==> config.mk <==
export PLATFORM = ihp-sg13g2
export DESIGN_NAME = gray_pointer_controller_flat
export DESIGN_NICKNAME = d
export VERILOG_FILES = /design/src/rtl/gray_pointer_pkg.sv /design/src/rtl/gray_pointer_controller_if.sv /design/src/rtl/gray_pointer_controller_b2g.sv /design/src/rtl/gray_pointer_controller.sv /design/src/flat_wrapper.sv
export SDC_FILE = /design/constraint.sdc
export NUM_CORES = 1
export LEC_CHECK = 0
export BUFFER_PORTS_ARGS = -buffer_cell sg13g2_buf_2
export CORE_AREA = 20 20 83 86
export CTS_CLUSTER_DIAMETER = 30
export CTS_CLUSTER_SIZE = 4
export DETAILED_ROUTE_END_ITERATION = 8
export DIE_AREA = 0 0 103 106
export GPL_ROUTABILITY_DRIVEN = 0
export MAX_ROUTING_LAYER = Metal4
export PLACE_DENSITY_LB_ADDON = 0.3
export SLEW_MARGIN = 20
export SYNTH_ARGS = -nofsm -noshare
export SYNTH_HDL_FRONTEND = slang
export SYNTH_SLANG_ARGS = --single-unit
==> constraint.sdc <==
create_clock -name clock -period 1.39 [get_ports clock]
set_input_delay 0.0695 -clock clock [delete_from_list [all_inputs] [get_ports clock]]
set_output_delay 0.0695 -clock clock [all_outputs]
set_load 0.05 [all_outputs]
==> src/rtl/gray_pointer_pkg.sv <==
// Shared helpers for the async-FIFO pointer blocks: pointer width derivation and
// Gray-code conversions, written on a wide container so any pointer width can use them.
package gray_pointer_pkg;

  localparam int PTR_MAX_W = 32;
  typedef logic [PTR_MAX_W-1:0] ptr_max_t;

  function automatic int ptr_width(input int addr_w);
    return addr_w + 1;
  endfunction

  function automatic ptr_max_t binary_to_gray(input ptr_max_t bin);
    return bin ^ (bin >> 1);
  endfunction

  function automatic ptr_max_t gray_to_binary(input ptr_max_t gray);
    ptr_max_t bin;
    bin = {PTR_MAX_W{1'b0}};
    for (int i = 0; i < PTR_MAX_W; i++) begin
      bin[i] = ^(gray >> i);
    end
    return bin;
  endfunction

  // Full when the local Gray pointer equals the remote one with its top two bits inverted.
  function automatic logic gray_full_compare(input ptr_max_t local_g, input ptr_max_t remote_g,
                                             input int w);
    ptr_max_t mask;
    mask = ptr_max_t'(2'b11) << (w - 2);
    return (local_g == (remote_g ^ mask));
  endfunction

endpackage

==> src/rtl/gray_pointer_controller_if.sv <==
// Push handshake, RAM write port and pointer-exchange signals of the write-side controller.
// fill_level exists only when GRAY_POINTER_CONTROLLER_FILL_LEVEL_EN is defined.
interface gray_pointer_controller_if
  import gray_pointer_pkg::*;
#(
  parameter int ADDR_WIDTH = 4
);
  localparam int PTR_WIDTH = ptr_width(ADDR_WIDTH);

  logic                  push_valid;
  logic                  push_ready;
  logic                  write_enable;
  logic [ADDR_WIDTH-1:0] write_address;
  logic [PTR_WIDTH-1:0]  remote_gray_sync;
  logic [PTR_WIDTH-1:0]  local_gray;
  logic                  full;
`ifdef GRAY_POINTER_CONTROLLER_FILL_LEVEL_EN
  logic [PTR_WIDTH-1:0]  fill_level;

  modport master (
    output push_valid, remote_gray_sync,
    input  push_ready, write_enable, write_address, local_gray, full, fill_level
  );
  modport slave (
    input  push_valid, remote_gray_sync,
    output push_ready, write_enable, write_address, local_gray, full, fill_level
  );
`else
  modport master (
    output push_valid, remote_gray_sync,
    input  push_ready, write_enable, write_address, local_gray, full
  );
  modport slave (
    input  push_valid, remote_gray_sync,
    output push_ready, write_enable, write_address, local_gray, full
  );
`endif

endinterface

==> src/rtl/gray_pointer_controller_b2g.sv <==
// Purely combinational binary-to-Gray converter of configurable width.
module Binary_to_Gray #(
  parameter int WIDTH = 5
) (
  input  logic [WIDTH-1:0] i_bin,
  output logic [WIDTH-1:0] o_gray
);

  assign o_gray = i_bin ^ (i_bin >> 1);

endmodule

==> src/rtl/gray_pointer_controller.sv <==
// Write-side pointer controller of an async FIFO: binary pointer, registered Gray copy, full flag.
// Optional registered fill_level output under GRAY_POINTER_CONTROLLER_FILL_LEVEL_EN.
module gray_pointer_controller
  import gray_pointer_pkg::*;
#(
  parameter int ADDR_WIDTH = 4
) (
  input logic                      clock,
  input logic                      clear_n,
  gray_pointer_controller_if.slave bus
);

  localparam int PTR_WIDTH = ptr_width(ADDR_WIDTH);
  localparam logic [PTR_WIDTH-1:0] PTR_ONE = PTR_WIDTH'(1);

  logic [PTR_WIDTH-1:0] r_ptr;
  logic [PTR_WIDTH-1:0] r_local_gray;
  logic                 r_full;
  logic [PTR_WIDTH-1:0] w_ptr_next;
  logic [PTR_WIDTH-1:0] w_gray_next;
  logic                 w_ready;
  logic                 w_xfer;
  logic                 w_full_next;

  // Ready drops during reset so a held push_valid can never slip a write in.
  assign w_ready           = ~r_full & clear_n;
  assign w_xfer            = bus.push_valid & w_ready;
  assign bus.push_ready    = w_ready;
  assign bus.write_enable  = w_xfer;
  assign bus.write_address = r_ptr[ADDR_WIDTH-1:0];
  assign bus.local_gray    = r_local_gray;
  assign bus.full          = r_full;

  always_comb begin
    w_ptr_next = r_ptr;
    if (w_xfer) begin
      w_ptr_next = r_ptr + PTR_ONE;
    end else begin
      w_ptr_next = r_ptr;
    end
  end

  Binary_to_Gray #(.WIDTH(PTR_WIDTH)) u_b2g (
    .i_bin  (w_ptr_next),
    .o_gray (w_gray_next)
  );

  // Compare the post-push pointer so full rises on the edge that fills the last slot.
  assign w_full_next = gray_full_compare(ptr_max_t'(w_gray_next),
                                         ptr_max_t'(bus.remote_gray_sync), PTR_WIDTH);

  always_ff @(posedge clock) begin
    if (!clear_n) begin
      r_ptr        <= {PTR_WIDTH{1'b0}};
      r_local_gray <= {PTR_WIDTH{1'b0}};
      r_full       <= 1'b0;
    end else begin
      r_ptr        <= w_ptr_next;
      r_local_gray <= w_gray_next;
      r_full       <= w_full_next;
    end
  end

`ifdef GRAY_POINTER_CONTROLLER_FILL_LEVEL_EN
  ptr_max_t             w_remote_bin_wide;
  ptr_max_t             w_fill_wide;
  logic                 w_unused_fill_hi;
  logic [PTR_WIDTH-1:0] r_fill_level;

  assign w_remote_bin_wide = gray_to_binary(ptr_max_t'(bus.remote_gray_sync));
  assign w_fill_wide       = ptr_max_t'(r_ptr) - w_remote_bin_wide;
  assign w_unused_fill_hi  = ^w_fill_wide[PTR_MAX_W-1:PTR_WIDTH];
  assign bus.fill_level    = r_fill_level;

  always_ff @(posedge clock) begin
    if (!clear_n) begin
      r_fill_level <= {PTR_WIDTH{1'b0}};
    end else begin
      r_fill_level <= w_fill_wide[PTR_WIDTH-1:0];
    end
  end
`endif

endmodule
==> src/flat_wrapper.sv <==
// flat-port wrapper written by rule: the top's interface ports become plain ports
module gray_pointer_controller_flat import gray_pointer_pkg::*;
#(
  parameter int ADDR_WIDTH = 4
)
  (clock, clear_n, bus_push_valid, bus_remote_gray_sync, bus_push_ready, bus_write_enable, bus_write_address, bus_local_gray, bus_full);
  gray_pointer_controller_if #(.ADDR_WIDTH(ADDR_WIDTH)) bus_i ();
  input logic clock;
  input logic clear_n;
  input wire logic [$bits(bus_i.push_valid)-1:0] bus_push_valid;
  input wire logic [$bits(bus_i.remote_gray_sync)-1:0] bus_remote_gray_sync;
  output wire logic [$bits(bus_i.push_ready)-1:0] bus_push_ready;
  output wire logic [$bits(bus_i.write_enable)-1:0] bus_write_enable;
  output wire logic [$bits(bus_i.write_address)-1:0] bus_write_address;
  output wire logic [$bits(bus_i.local_gray)-1:0] bus_local_gray;
  output wire logic [$bits(bus_i.full)-1:0] bus_full;
  assign bus_i.push_valid = bus_push_valid;
  assign bus_i.remote_gray_sync = bus_remote_gray_sync;
  assign bus_push_ready = bus_i.push_ready;
  assign bus_write_enable = bus_i.write_enable;
  assign bus_write_address = bus_i.write_address;
  assign bus_local_gray = bus_i.local_gray;
  assign bus_full = bus_i.full;
  gray_pointer_controller #(.ADDR_WIDTH(ADDR_WIDTH)) u_core (.clock(clock), .clear_n(clear_n), .bus(bus_i));
endmodule
==> reports/results.txt, run 1 <==
total grt overflow: 0
Max Slew Vio Count: 0
clk buf depth: 2
Compound-Gate Fraction of Synth Area: 0.8696%
first-pass GRT wire length: 2.772 mm
Worst Hold Class: input port to flop
total die area: 0.01092 sq mm
Mapped Cells: 59
Crit path required time: 1.43 ns
Core Rows: 16
hold_buf cts: 0
initial antenna violation count: 0
main combinational cell family by area after synthesis: simple AND/OR/NAND/NOR gates
simple logic cell fraction of the synthesized area: 26.26%
hold depth: 2
XOR/XNOR Fraction of Synth Area: 19.48%
Final Hold Viols: 0
Area growth syn-to-layout: 23.13%
Max-Slew Margin vs Limit: 94.70%
sequential area share after synthesis: 46.96%
setup bufs post-CTS: 0
vias in the first global route: 425
pwr dens: 467.8 mW/mm^2
routed length on Metal3: 745 microns
post-detail-place hpwl: 1.452 mm
diode count: 0
Yosys warnings: 1
largest net degree at the start of global routing: 9
mux share of post-synthesis cell area: 1.739%
Synth top area share: 46.96%
Leak Pwr: 158.6 nW
fin util: 34.04%
nets: 99
Synth Area per Inst: 17.68 sq um
Tmin final: 1.234 ns
ys flop type: dfrbpq_1
CTS sink cnt: 10
total power: 0.6010 mW
I/O Pins: 20
drt initial violations: 13
CP Max Fanout: 5
clk slew on worst S/H paths: 0.06 ns
Crit Path Class: flop to flop
count leader, synth: and2_1
H-tree Lvls: 1
worst slew pin tran: 0.1330 ns
maxcap violations: 0
share of cells above drive strength 1: 26.97%
CP Data Arrival Time: 1.28 ns
CP Capture Type: flop
RSZ-0062 raised after global routing: false
WL/cell: 19.88 microns
final worst-path cycle share: 88.74%
leading area contributor after synthesis: dfrbpq_1
Netlist cell types: 20
Setup crit start kind: flop
Horiz. Die Dim: 103 microns
CTS Buf Count: 3
routed length on Metal4: 17 microns
DR DRC count: 0
Initial Util: 27.64%
fmax: 810.7 MHz
Post-Route WL: 1.769 mm
Well Taps: 0
Setup TNS Final: 0 ns
max-fanout violation count: 0
vias per cell: 4.697
commonest cells in the netlist: and2_1, xnor2_1, dfrbpq_1, xor2_1
Die H: 106 microns
Root Buffer: buf_2
Max IR drop VDD: 3506 uV
clk_skew: 0.0003465 ns
Yosys reg bits: 10
status: finished, final reports clean
synth top area cells: dfrbpq_1, xnor2_1, and2_1
number of port buffers: 19
TritonCTS clock tree: done
Skew-Pair Late Insertion Delay: 0.16 ns
CTS resizes: 0
endpoints failing setup: 0
GRT Util Overall: 3.357%
Fillers: 261
router iterations before antenna repair: 4
R2R depth: 6
DR vias: 418
wire length on Metal2: 1.006 mm
CORE AREA: 0.003774 sq mm
number of routed nets with antenna violations: 0
Syn Std Cell Area: 0.001043 sq mm
[kinds of logic after synthesis]
logic type / count (synthesis)
other cells: 1
flops: 10
mux: 1
xor+xnor: 14
buf+inv: 4
simple gates: 28
compound gates: 1
[layout by cell type (no fill, tap or decap), types with 2 or more instances in the layout]
| cell | count |
|---|---|
| nor3_1 | 2 |
| nand3_1 | 2 |
| xor2_1 | 3 |
| xnor2_1 | 11 |
| buf_2 | 22 |
| and2_1 | 12 |
| nor2b_1 | 2 |
| and4_1 | 2 |
| inv_1 | 2 |
| dfrbpq_1 | 10 |
| nor2_1 | 2 |
| tiehi | 10 |
| nand2_1 | 2 |
[layer usage]
layer | up-vias | track usage (%) | part of all wire (%)
Metal3 | 4 | 3.423 | 42
Metal5 | - | - | 0
Metal1 | 246 | - | -
Metal2 | 168 | 6.621 | 57
Metal4 | 0 | 0 | 0.96
[path summary, 6_finish.rpt]
check	endpoint	from	slack [ns]
max	u_core.bus.full	u_core.r_ptr[2]	0.16
min	u_core.bus.local_gray[3]	clear_n	0.11
max reg2reg	u_core.bus.full	u_core.r_ptr[2]	0.16
min reg2reg	u_core.r_ptr[0]	u_core.r_ptr[0]	0.41
[registers in the layout, indices dropped and copies added (netlist names)]
| register | count |
|---|---|
| u_core.r_ptr | 4 |
| u_core.bus.local_gray | 5 |
| u_core.bus.full | 1 |
[where the power goes]
group	total, mW	internal [mW]	switching, mW
registers	0.410	0.403	0.00720
logic	0.0913	0.0362	0.0551
clock network	0.0993	0.0429	0.0562
total	0.601	0.482	0.119
[critical path: stages (launching register included)]
cell and delay [ns]:
dfrbpq_1 0.25, and2_1 0.11, and4_1 0.24, xor2_1 0.16, mux2_1 0.19, nor3_1 0.11, nor3_2 0.06
[metrics by stage]
step | std cells | worst slack [ns] | instance area (sq um) | hold slack (ns)
after floorplan | 68 | 0.01360 | 1109 | 0.1651
after global placement | 86 | 0.2310 | 1257 | 0.2884
after detailed placement | 86 | 0.1694 | 1257 | 0.2882
after CTS | 89 | 0.1460 | 1285 | 0.1121
after global routing | 89 | 0.08055 | 1285 | 0.1069
final | 89 | 0.1565 | 1285 | 0.1127
[final cells by class]
type / instances / area (sq um) / share of cell area (%)
tie cells: 10 / 72.58 / 5.650
repair buffers: 20 / 179.6 / 13.98
flip-flops and latches: 10 / 489.9 / 38.14
multi-input cells: 44 / 504.4 / 39.27
clock buffers: 3 / 27.22 / 2.119
inverters: 2 / 10.89 / 0.8475
Power figures use the tool's default switching activity.
==> inputs of run 2 (changes only) <==
SYNTH_HIERARCHICAL = 1   (was default)
==> reports/results.txt, run 2 <==
Sw Pwr: 0.1414 mW (+19%)
max incr delay on CP: 0.26 ns (about the same)
WL/cell: 21.12 microns (+6.3%)
post-route cell area: 0.001397 sq mm (+8.8%)
CTS Buf Count: 3 (unchanged)
Max Slew Vio Count: 0 (unchanged)
clk slew on worst S/H paths: 0.07 ns (about the same)
Synth Area per Inst: 17.29 sq um (-2.2%)
Area growth syn-to-layout: 22.42%
Fillers: 255 (-2.3%)
cells along the critical path: nand3_1, nor2_2, xor2_1, xor2_1, xnor2_1, nand4_1, nor3_1
maxcap violations: 0 (unchanged)
worst slew pin tran: 0.1517 ns (+0.01867 ns)
Worst Hold Class: input port to flop
status: finished, final reports clean
Skew-Pair Late Insertion Delay: 0.17 ns (about the same)
most frequent cells in the layout: buf_2, tiehi, xor2_1
GRT Util Overall: 3.939% (+0.58 points)
Crit Path Class: flop to flop
Crit-path slowest cell: dfrbpq_1
number of port buffers: 19 (unchanged)
Mapped Cells: 66 (+12%)
Yosys reg bits: 11 (+1)
TritonCTS clock tree: done
CP Buf/Inv Count: 0 (unchanged)
vias per cell: 4.765 (+1.5%)
Setup crit start kind: flop
final worst-path cycle share: 93.26% (+4.5 points)
Post-Route WL: 2.070 mm (+17%)
Horiz. Die Dim: 103 microns (unchanged)
clock network fraction of design power: 16.6% (about the same)
total die area: 0.01092 sq mm (unchanged)
Core Rows: 16 (unchanged)
first-pass GRT wire length: 3.175 mm (+15%)
Worst R2R Start: u_core/r_ptr[0]
Leak Pwr: 151.4 nW (-4.5%)
DR DRC count: 0 (unchanged)
Root Buffer: buf_2
CORE AREA: 0.003774 sq mm (unchanged)
DR vias: 467 (+12%)
Post-DP Area: 0.001339 sq mm (+6.5%)
Final Hold Viols: 0 (unchanged)
total grt overflow: 0 (unchanged)
I/O Pins: 20 (unchanged)
Crit path required time: 1.43 ns (about the same)
CP Capture Type: flop
fmax: 771.4 MHz (-4.8%)
commonest cells in the netlist: dfrbpq_1, xor2_1, xnor2_1, and2_1, buf_1
min-delay src: bus_remote_gray_sync[3]
sw frac: 21.00% (+1.3 points)
worst setup path start: u_core/r_ptr[0]
largest net degree at the start of global routing: 9 (unchanged)
pwr dens: 482.2 mW/mm^2 (+3.1%)
initial antenna violation count: 0 (unchanged)
CTS sink cnt: 11 (+1)
leading area contributor after synthesis: dfrbpq_1
RSZ-0062 raised after global routing: true
Die H: 106 microns (unchanged)
H-tree Lvls: 1 (unchanged)
diode count: 0 (unchanged)
Netlist cell types: 21 (+5.0%)
Max-Slew Margin vs Limit: 93.95% (-0.74 points)
number of routed nets with antenna violations: 0 (unchanged)
count leader, synth: dfrbpq_1
commonest non-fill, non-tap cell in the layout: buf_2
CP Max Fanout: 6 (+1)
clk_skew: 0.007452 ns (+0.007106 ns)
Tmin final: 1.296 ns (+0.06275 ns)
CP delay by family, top: XOR/XNOR gates
hold_buf cts: 0 (unchanged)
Syn Std Cell Area: 0.001141 sq mm (+9.4%)
critical path's most frequent cell: xor2_1
Comb power frac: 16.2% (+1.0 points)
ys flop type: dfrbpq_1
vias in the first global route: 496 (+17%)
drt initial violations: 39 (+26)
Yosys warnings: 5 (+4)
CP Data Arrival Time: 1.34 ns (+0.06 ns)
Well Taps: 0 (unchanged)
post-detail-place hpwl: 1.690 mm (+16%)
Int Power: 0.5321 mW (+10%)
synth top area cells: dfrbpq_1, xor2_1, xnor2_1
clk buf depth: 2 (unchanged)
Synth top area share: 47.22% (+0.26 points)
total power: 0.6737 mW (+12%)
endpoints failing setup: 0 (unchanged)
share of cells above drive strength 1: 28.57% (+1.6 points)
Initial Util: 30.24% (+2.6 points)
nets: 107 (+8.1%)
Max IR drop VDD: 2175 uV (-38%)
sequential area share after synthesis: 47.22% (+0.26 points)
max-fanout violation count: 0 (unchanged)
share of power burned in registers: 67.2% (-1.1 points)
router iterations before antenna repair: 4 (unchanged)
==> run 2: cell count changes in the layout (fill, tap and decap cells not counted), sizes merged, moves of 2 or more <==
cell    change
and2        -7
or3         +3
nor2        +3
o21ai       +3
nand4       +2
nor3        -2
nor2b       -2
nand3b      +2
buf         +5
xor2        +7
and4        -2
xnor2       -5
==> run 2: metrics by stage <==
step / instances / worst slack [ns] / TNS (ns) / utilization, % / hold WS, ns
final: 98 / 0.09373 / 0 / 37.02 / 0.1066
after global routing: 98 / -0.02501 / -0.02501 / 37.02 / 0.08804
after CTS: 95 / 0.04303 / 0 / 36.35 / 0.09105
after detailed placement: 91 / 0.07538 / 0 / 35.48 / 0.2833
after global placement: 91 / 0.09402 / 0 / 35.48 / 0.2860
after floorplan: 76 / 0.05015 / 0 / - / 0.1939
==> run 2: per-layer routing <==
layer | GRT usage (%) | wire length (microns)
Metal2 | 6.805 | 1072
Metal3 | 4.707 | 997
Metal4 | 0 | 0
Metal5 | - | 0
==> run 2: timing repair <==
item	4_1_cts	5_1_grt
setup buffers	0	3
resized for setup	0	2
setup endpoints to repair	0	1
==> run 2: worst paths after layout <==
path | to | slack [ns] | cells past startpoint
max | u_core/bus.full | 0.09 | 7
min | u_core/bus.full | 0.11 | 3
max reg2reg | u_core/bus.full | 0.09 | 7
min reg2reg | u_core/r_ptr[4] | 0.34 | 2
==> run 2: logic make-up (layout without fill, tap and decap cells) <==
kind of cell	Yosys count	after routing	share of synthesized area [%]
buf+inv	9	31	7.472
other cells	1	11	0.6359
xor+xnor	16	16	20.35
compound gates	4	4	3.180
flops	11	11	47.22
simple gates	25	25	21.14
==> run 2: tightest hold or removal path, cell delays in order <==
cell     delay (ns)
buf_2          0.06
xnor2_1        0.08
nor3_1         0.04
==> run 2: cell type report <==
class / count / area (sq um) / share of cell area [%]
clock inverter: 1 / 5.443 / 0.3896
tie: 11 / 79.83 / 5.714
multi-input combinational: 45 / 513.5 / 36.75
timing repair buffer: 25 / 217.7 / 15.58
inverter: 2 / 10.89 / 0.7792
sequential: 11 / 542.5 / 38.83
clock buffer: 3 / 27.22 / 1.948
==> run 2: power groups by stage <==
stage / clock network, mW / registers, mW / logic [mW]
after floorplan: 0 / 0.473 / 0.0672
final: 0.112 / 0.453 / 0.109
after detailed placement: 0 / 0.461 / 0.107
after global placement: 0 / 0.460 / 0.107
after global routing: 0.135 / 0.452 / 0.118
after CTS: 0.122 / 0.451 / 0.107
==> inputs of run 3 (changes only) <==
clock period = 1.04 ns   (was 1.39 ns; I/O delays follow)
==> reports/results.txt, run 3 (synthesis results as in run 2) <==
worst slew pin tran: 0.1571 ns (+0.005397 ns)
Well Taps: 0 (unchanged)
I/O Pins: 20 (unchanged)
share of cells above drive strength 1: 24.00% (-4.6 points)
commonest non-fill, non-tap cell in the layout: buf_1
share of power burned in registers: 64.7% (-2.5 points)
status: complete, but fails checks
Max IR drop VDD: 5904 uV (+170%)
total die area: 0.01092 sq mm (unchanged)
Final WS setup: -0.2129 ns (-0.3066 ns)
Horiz. Die Dim: 103 microns (unchanged)
CP endpoint: u_core/bus.full
R2R depth: 8 (+1)
CORE AREA: 0.003774 sq mm (unchanged)
endpoints failing setup: 6 (+6)
most frequent cells in the layout: buf_1, buf_2, tiehi
max incr delay on CP: 0.20 ns (-0.06 ns)
Crit Reg-Reg Endpoint: u_core/bus.full
Crit-path slowest cell: dfrbpq_2
WL/cell: 17.58 microns (-17%)
post-detail-place hpwl: 1.890 mm (+12%)
number of port buffers: 19 (unchanged)
largest net degree at the start of global routing: 8 (-1)
Post-Route WL: 2.198 mm (+6.2%)
Post-DP Area: 0.001517 sq mm (+13%)
R2R Setup Slk: -0.21 ns (-0.31 ns)
initial antenna violation count: 0 (unchanged)
CP Data Arrival Time: 1.30 ns (-0.04 ns)
GRT Util Overall: 4.155% (+0.22 points)
worst setup path start: u_core/bus.full
post-route cell area: 0.001609 sq mm (+15%)
Hold Worst Slack: 0.1013 ns (-0.005311 ns)
vias in the first global route: 536 (+8.1%)
CTS sink cnt: 11 (unchanged)
router iterations before antenna repair: 3 (-1)
Worst R2R Start: u_core/bus.full
CP Capture Type: flop
failing checks: negative setup slack
worst slack, placed: -0.2246 ns (-0.3000 ns)
Sw Pwr: 0.2005 mW (+42%)
final worst-path cycle share: 120.5% (+27 points)
Int Power: 0.7269 mW (+37%)
fmax: 798.2 MHz (+3.5%)
maxcap violations: 0 (unchanged)
Max-Slew Margin vs Limit: 93.74% (-0.22 points)
sw frac: 21.62% (+0.62 points)
total power: 0.9276 mW (+38%)
Final Hold Viols: 0 (unchanged)
TritonCTS clock tree: done
Core Rows: 16 (unchanged)
Tmin final: 1.253 ns (-0.04342 ns)
vias per cell: 4.192 (-12%)
clock network fraction of design power: 16.7% (about the same)
DR vias: 524 (+12%)
Leak Pwr: 140.1 nW (-7.5%)
Initial Util: 30.24% (unchanged)
Setup crit start kind: flop
Crit Path Class: flop to flop
pwr dens: 576.4 mW/mm^2 (+20%)
Crit path required time: 1.09 ns (-0.34 ns)
CP Max Fanout: 5 (-1)
first-pass GRT wire length: 3.376 mm (+6.3%)
Area growth syn-to-layout: 41.02%
max-fanout violation count: 0 (unchanged)
Worst Hold Class: input port to flop
Skew-Pair Late Insertion Delay: 0.17 ns (about the same)
diode count: 0 (unchanged)
clk_skew: 0.004994 ns (-0.002458 ns)
Root Buffer: buf_2
Comb power frac: 18.6% (+2.4 points)
min-delay src: bus_remote_gray_sync[3]
critical path's most frequent cell: xor2_1
RSZ-0062 raised after global routing: true
nets: 134 (+25%)
fin util: 42.64% (+5.6 points)
cells along the critical path: nand3b_1, buf_4, nor2_2, xor2_1, xor2_1, xnor2_1, nand4_1, nor3_2
clk slew on worst S/H paths: 0.07 ns (about the same)
Die H: 106 microns (unchanged)
H-tree Lvls: 1 (unchanged)
Max Slew Vio Count: 0 (unchanged)
number of routed nets with antenna violations: 0 (unchanged)
total grt overflow: 0 (unchanged)
drt initial violations: 19 (-51%)
clk buf depth: 2 (unchanged)
DR DRC count: 0 (unchanged)
CTS Buf Count: 3 (unchanged)
==> run 3: cell count changes in the layout (fill, tap and decap cells not counted), sizes merged <==
cell  before  now
buf       28   55
==> run 3: power groups by stage <==
stage,combinational (mW),sequential [mW],clock (mW)
final,0.173,0.600,0.155
after global placement,0.165,0.611,0
after global routing,0.188,0.601,0.178
after CTS,0.166,0.599,0.162
after detailed placement,0.165,0.611,0
after floorplan,0.0894,0.633,0
==> run 3: worst min path at each step <==
stage,slack (ns),end,depth (start not counted)
floorplan,0.18,u_core/bus.full,2
global placement,0.28,u_core/bus.full,3
detailed placement,0.28,u_core/bus.full,3
CTS,0.09,u_core/bus.full,3
global route,0.09,u_core/bus.full,3
finish,0.10,u_core/bus.full,3
==> run 3: per-layer routing <==
| layer | share of wire (%) | vias up | global-route usage (%) | wire (microns) |
|---|---|---|---|---|
| Metal1 | - | 324 | - | - |
| Metal4 | 0.23 | 0 | 0 | 5 |
| Metal5 | 0 | - | - | 0 |
| Metal3 | 41 | 2 | 4.016 | 897 |
| Metal2 | 59 | 198 | 8.506 | 1295 |
==> run 3: worst max-delay path: cells and delay by family, from the launching register on <==
kind / cells / cell delay [ns]
xor gates and xnor gates: 3 / 0.45
buffers and inverters: 1 / 0.10
DFF: 1 / 0.20
and+or+nand+nor: 4 / 0.38
==> run 3: through the flow <==
| step | TNS, ns | instances |
|---|---|---|
| after CTS | -0.6839 | 122 |
| after global placement | -0.3048 | 114 |
| after detailed placement | -0.3594 | 114 |
| after floorplan | -0.4340 | 76 |
| final | -0.5933 | 125 |
| after global routing | -1.017 | 125 |
==> run 3: cell type report <==
type	instances	area (sq um)
clock buffers	3	27.22
clock inverters	1	5.443
fillers	252	2165
inverters	2	10.89
multi-input cells	45	524.4
flip-flops and latches	11	542.5
tie cells	11	79.83
repair buffers	52	419.1
==> run 3: what timing repair did <==
action                                 in CTS  in global routing
setup endpoints to repair                   4                  6
endpoints found under the hold margin       0                  0
gates resized for setup                     0                  2
hold buffers                                0                  0
pin swaps                                   3                  5
setup buffers                               4                  4
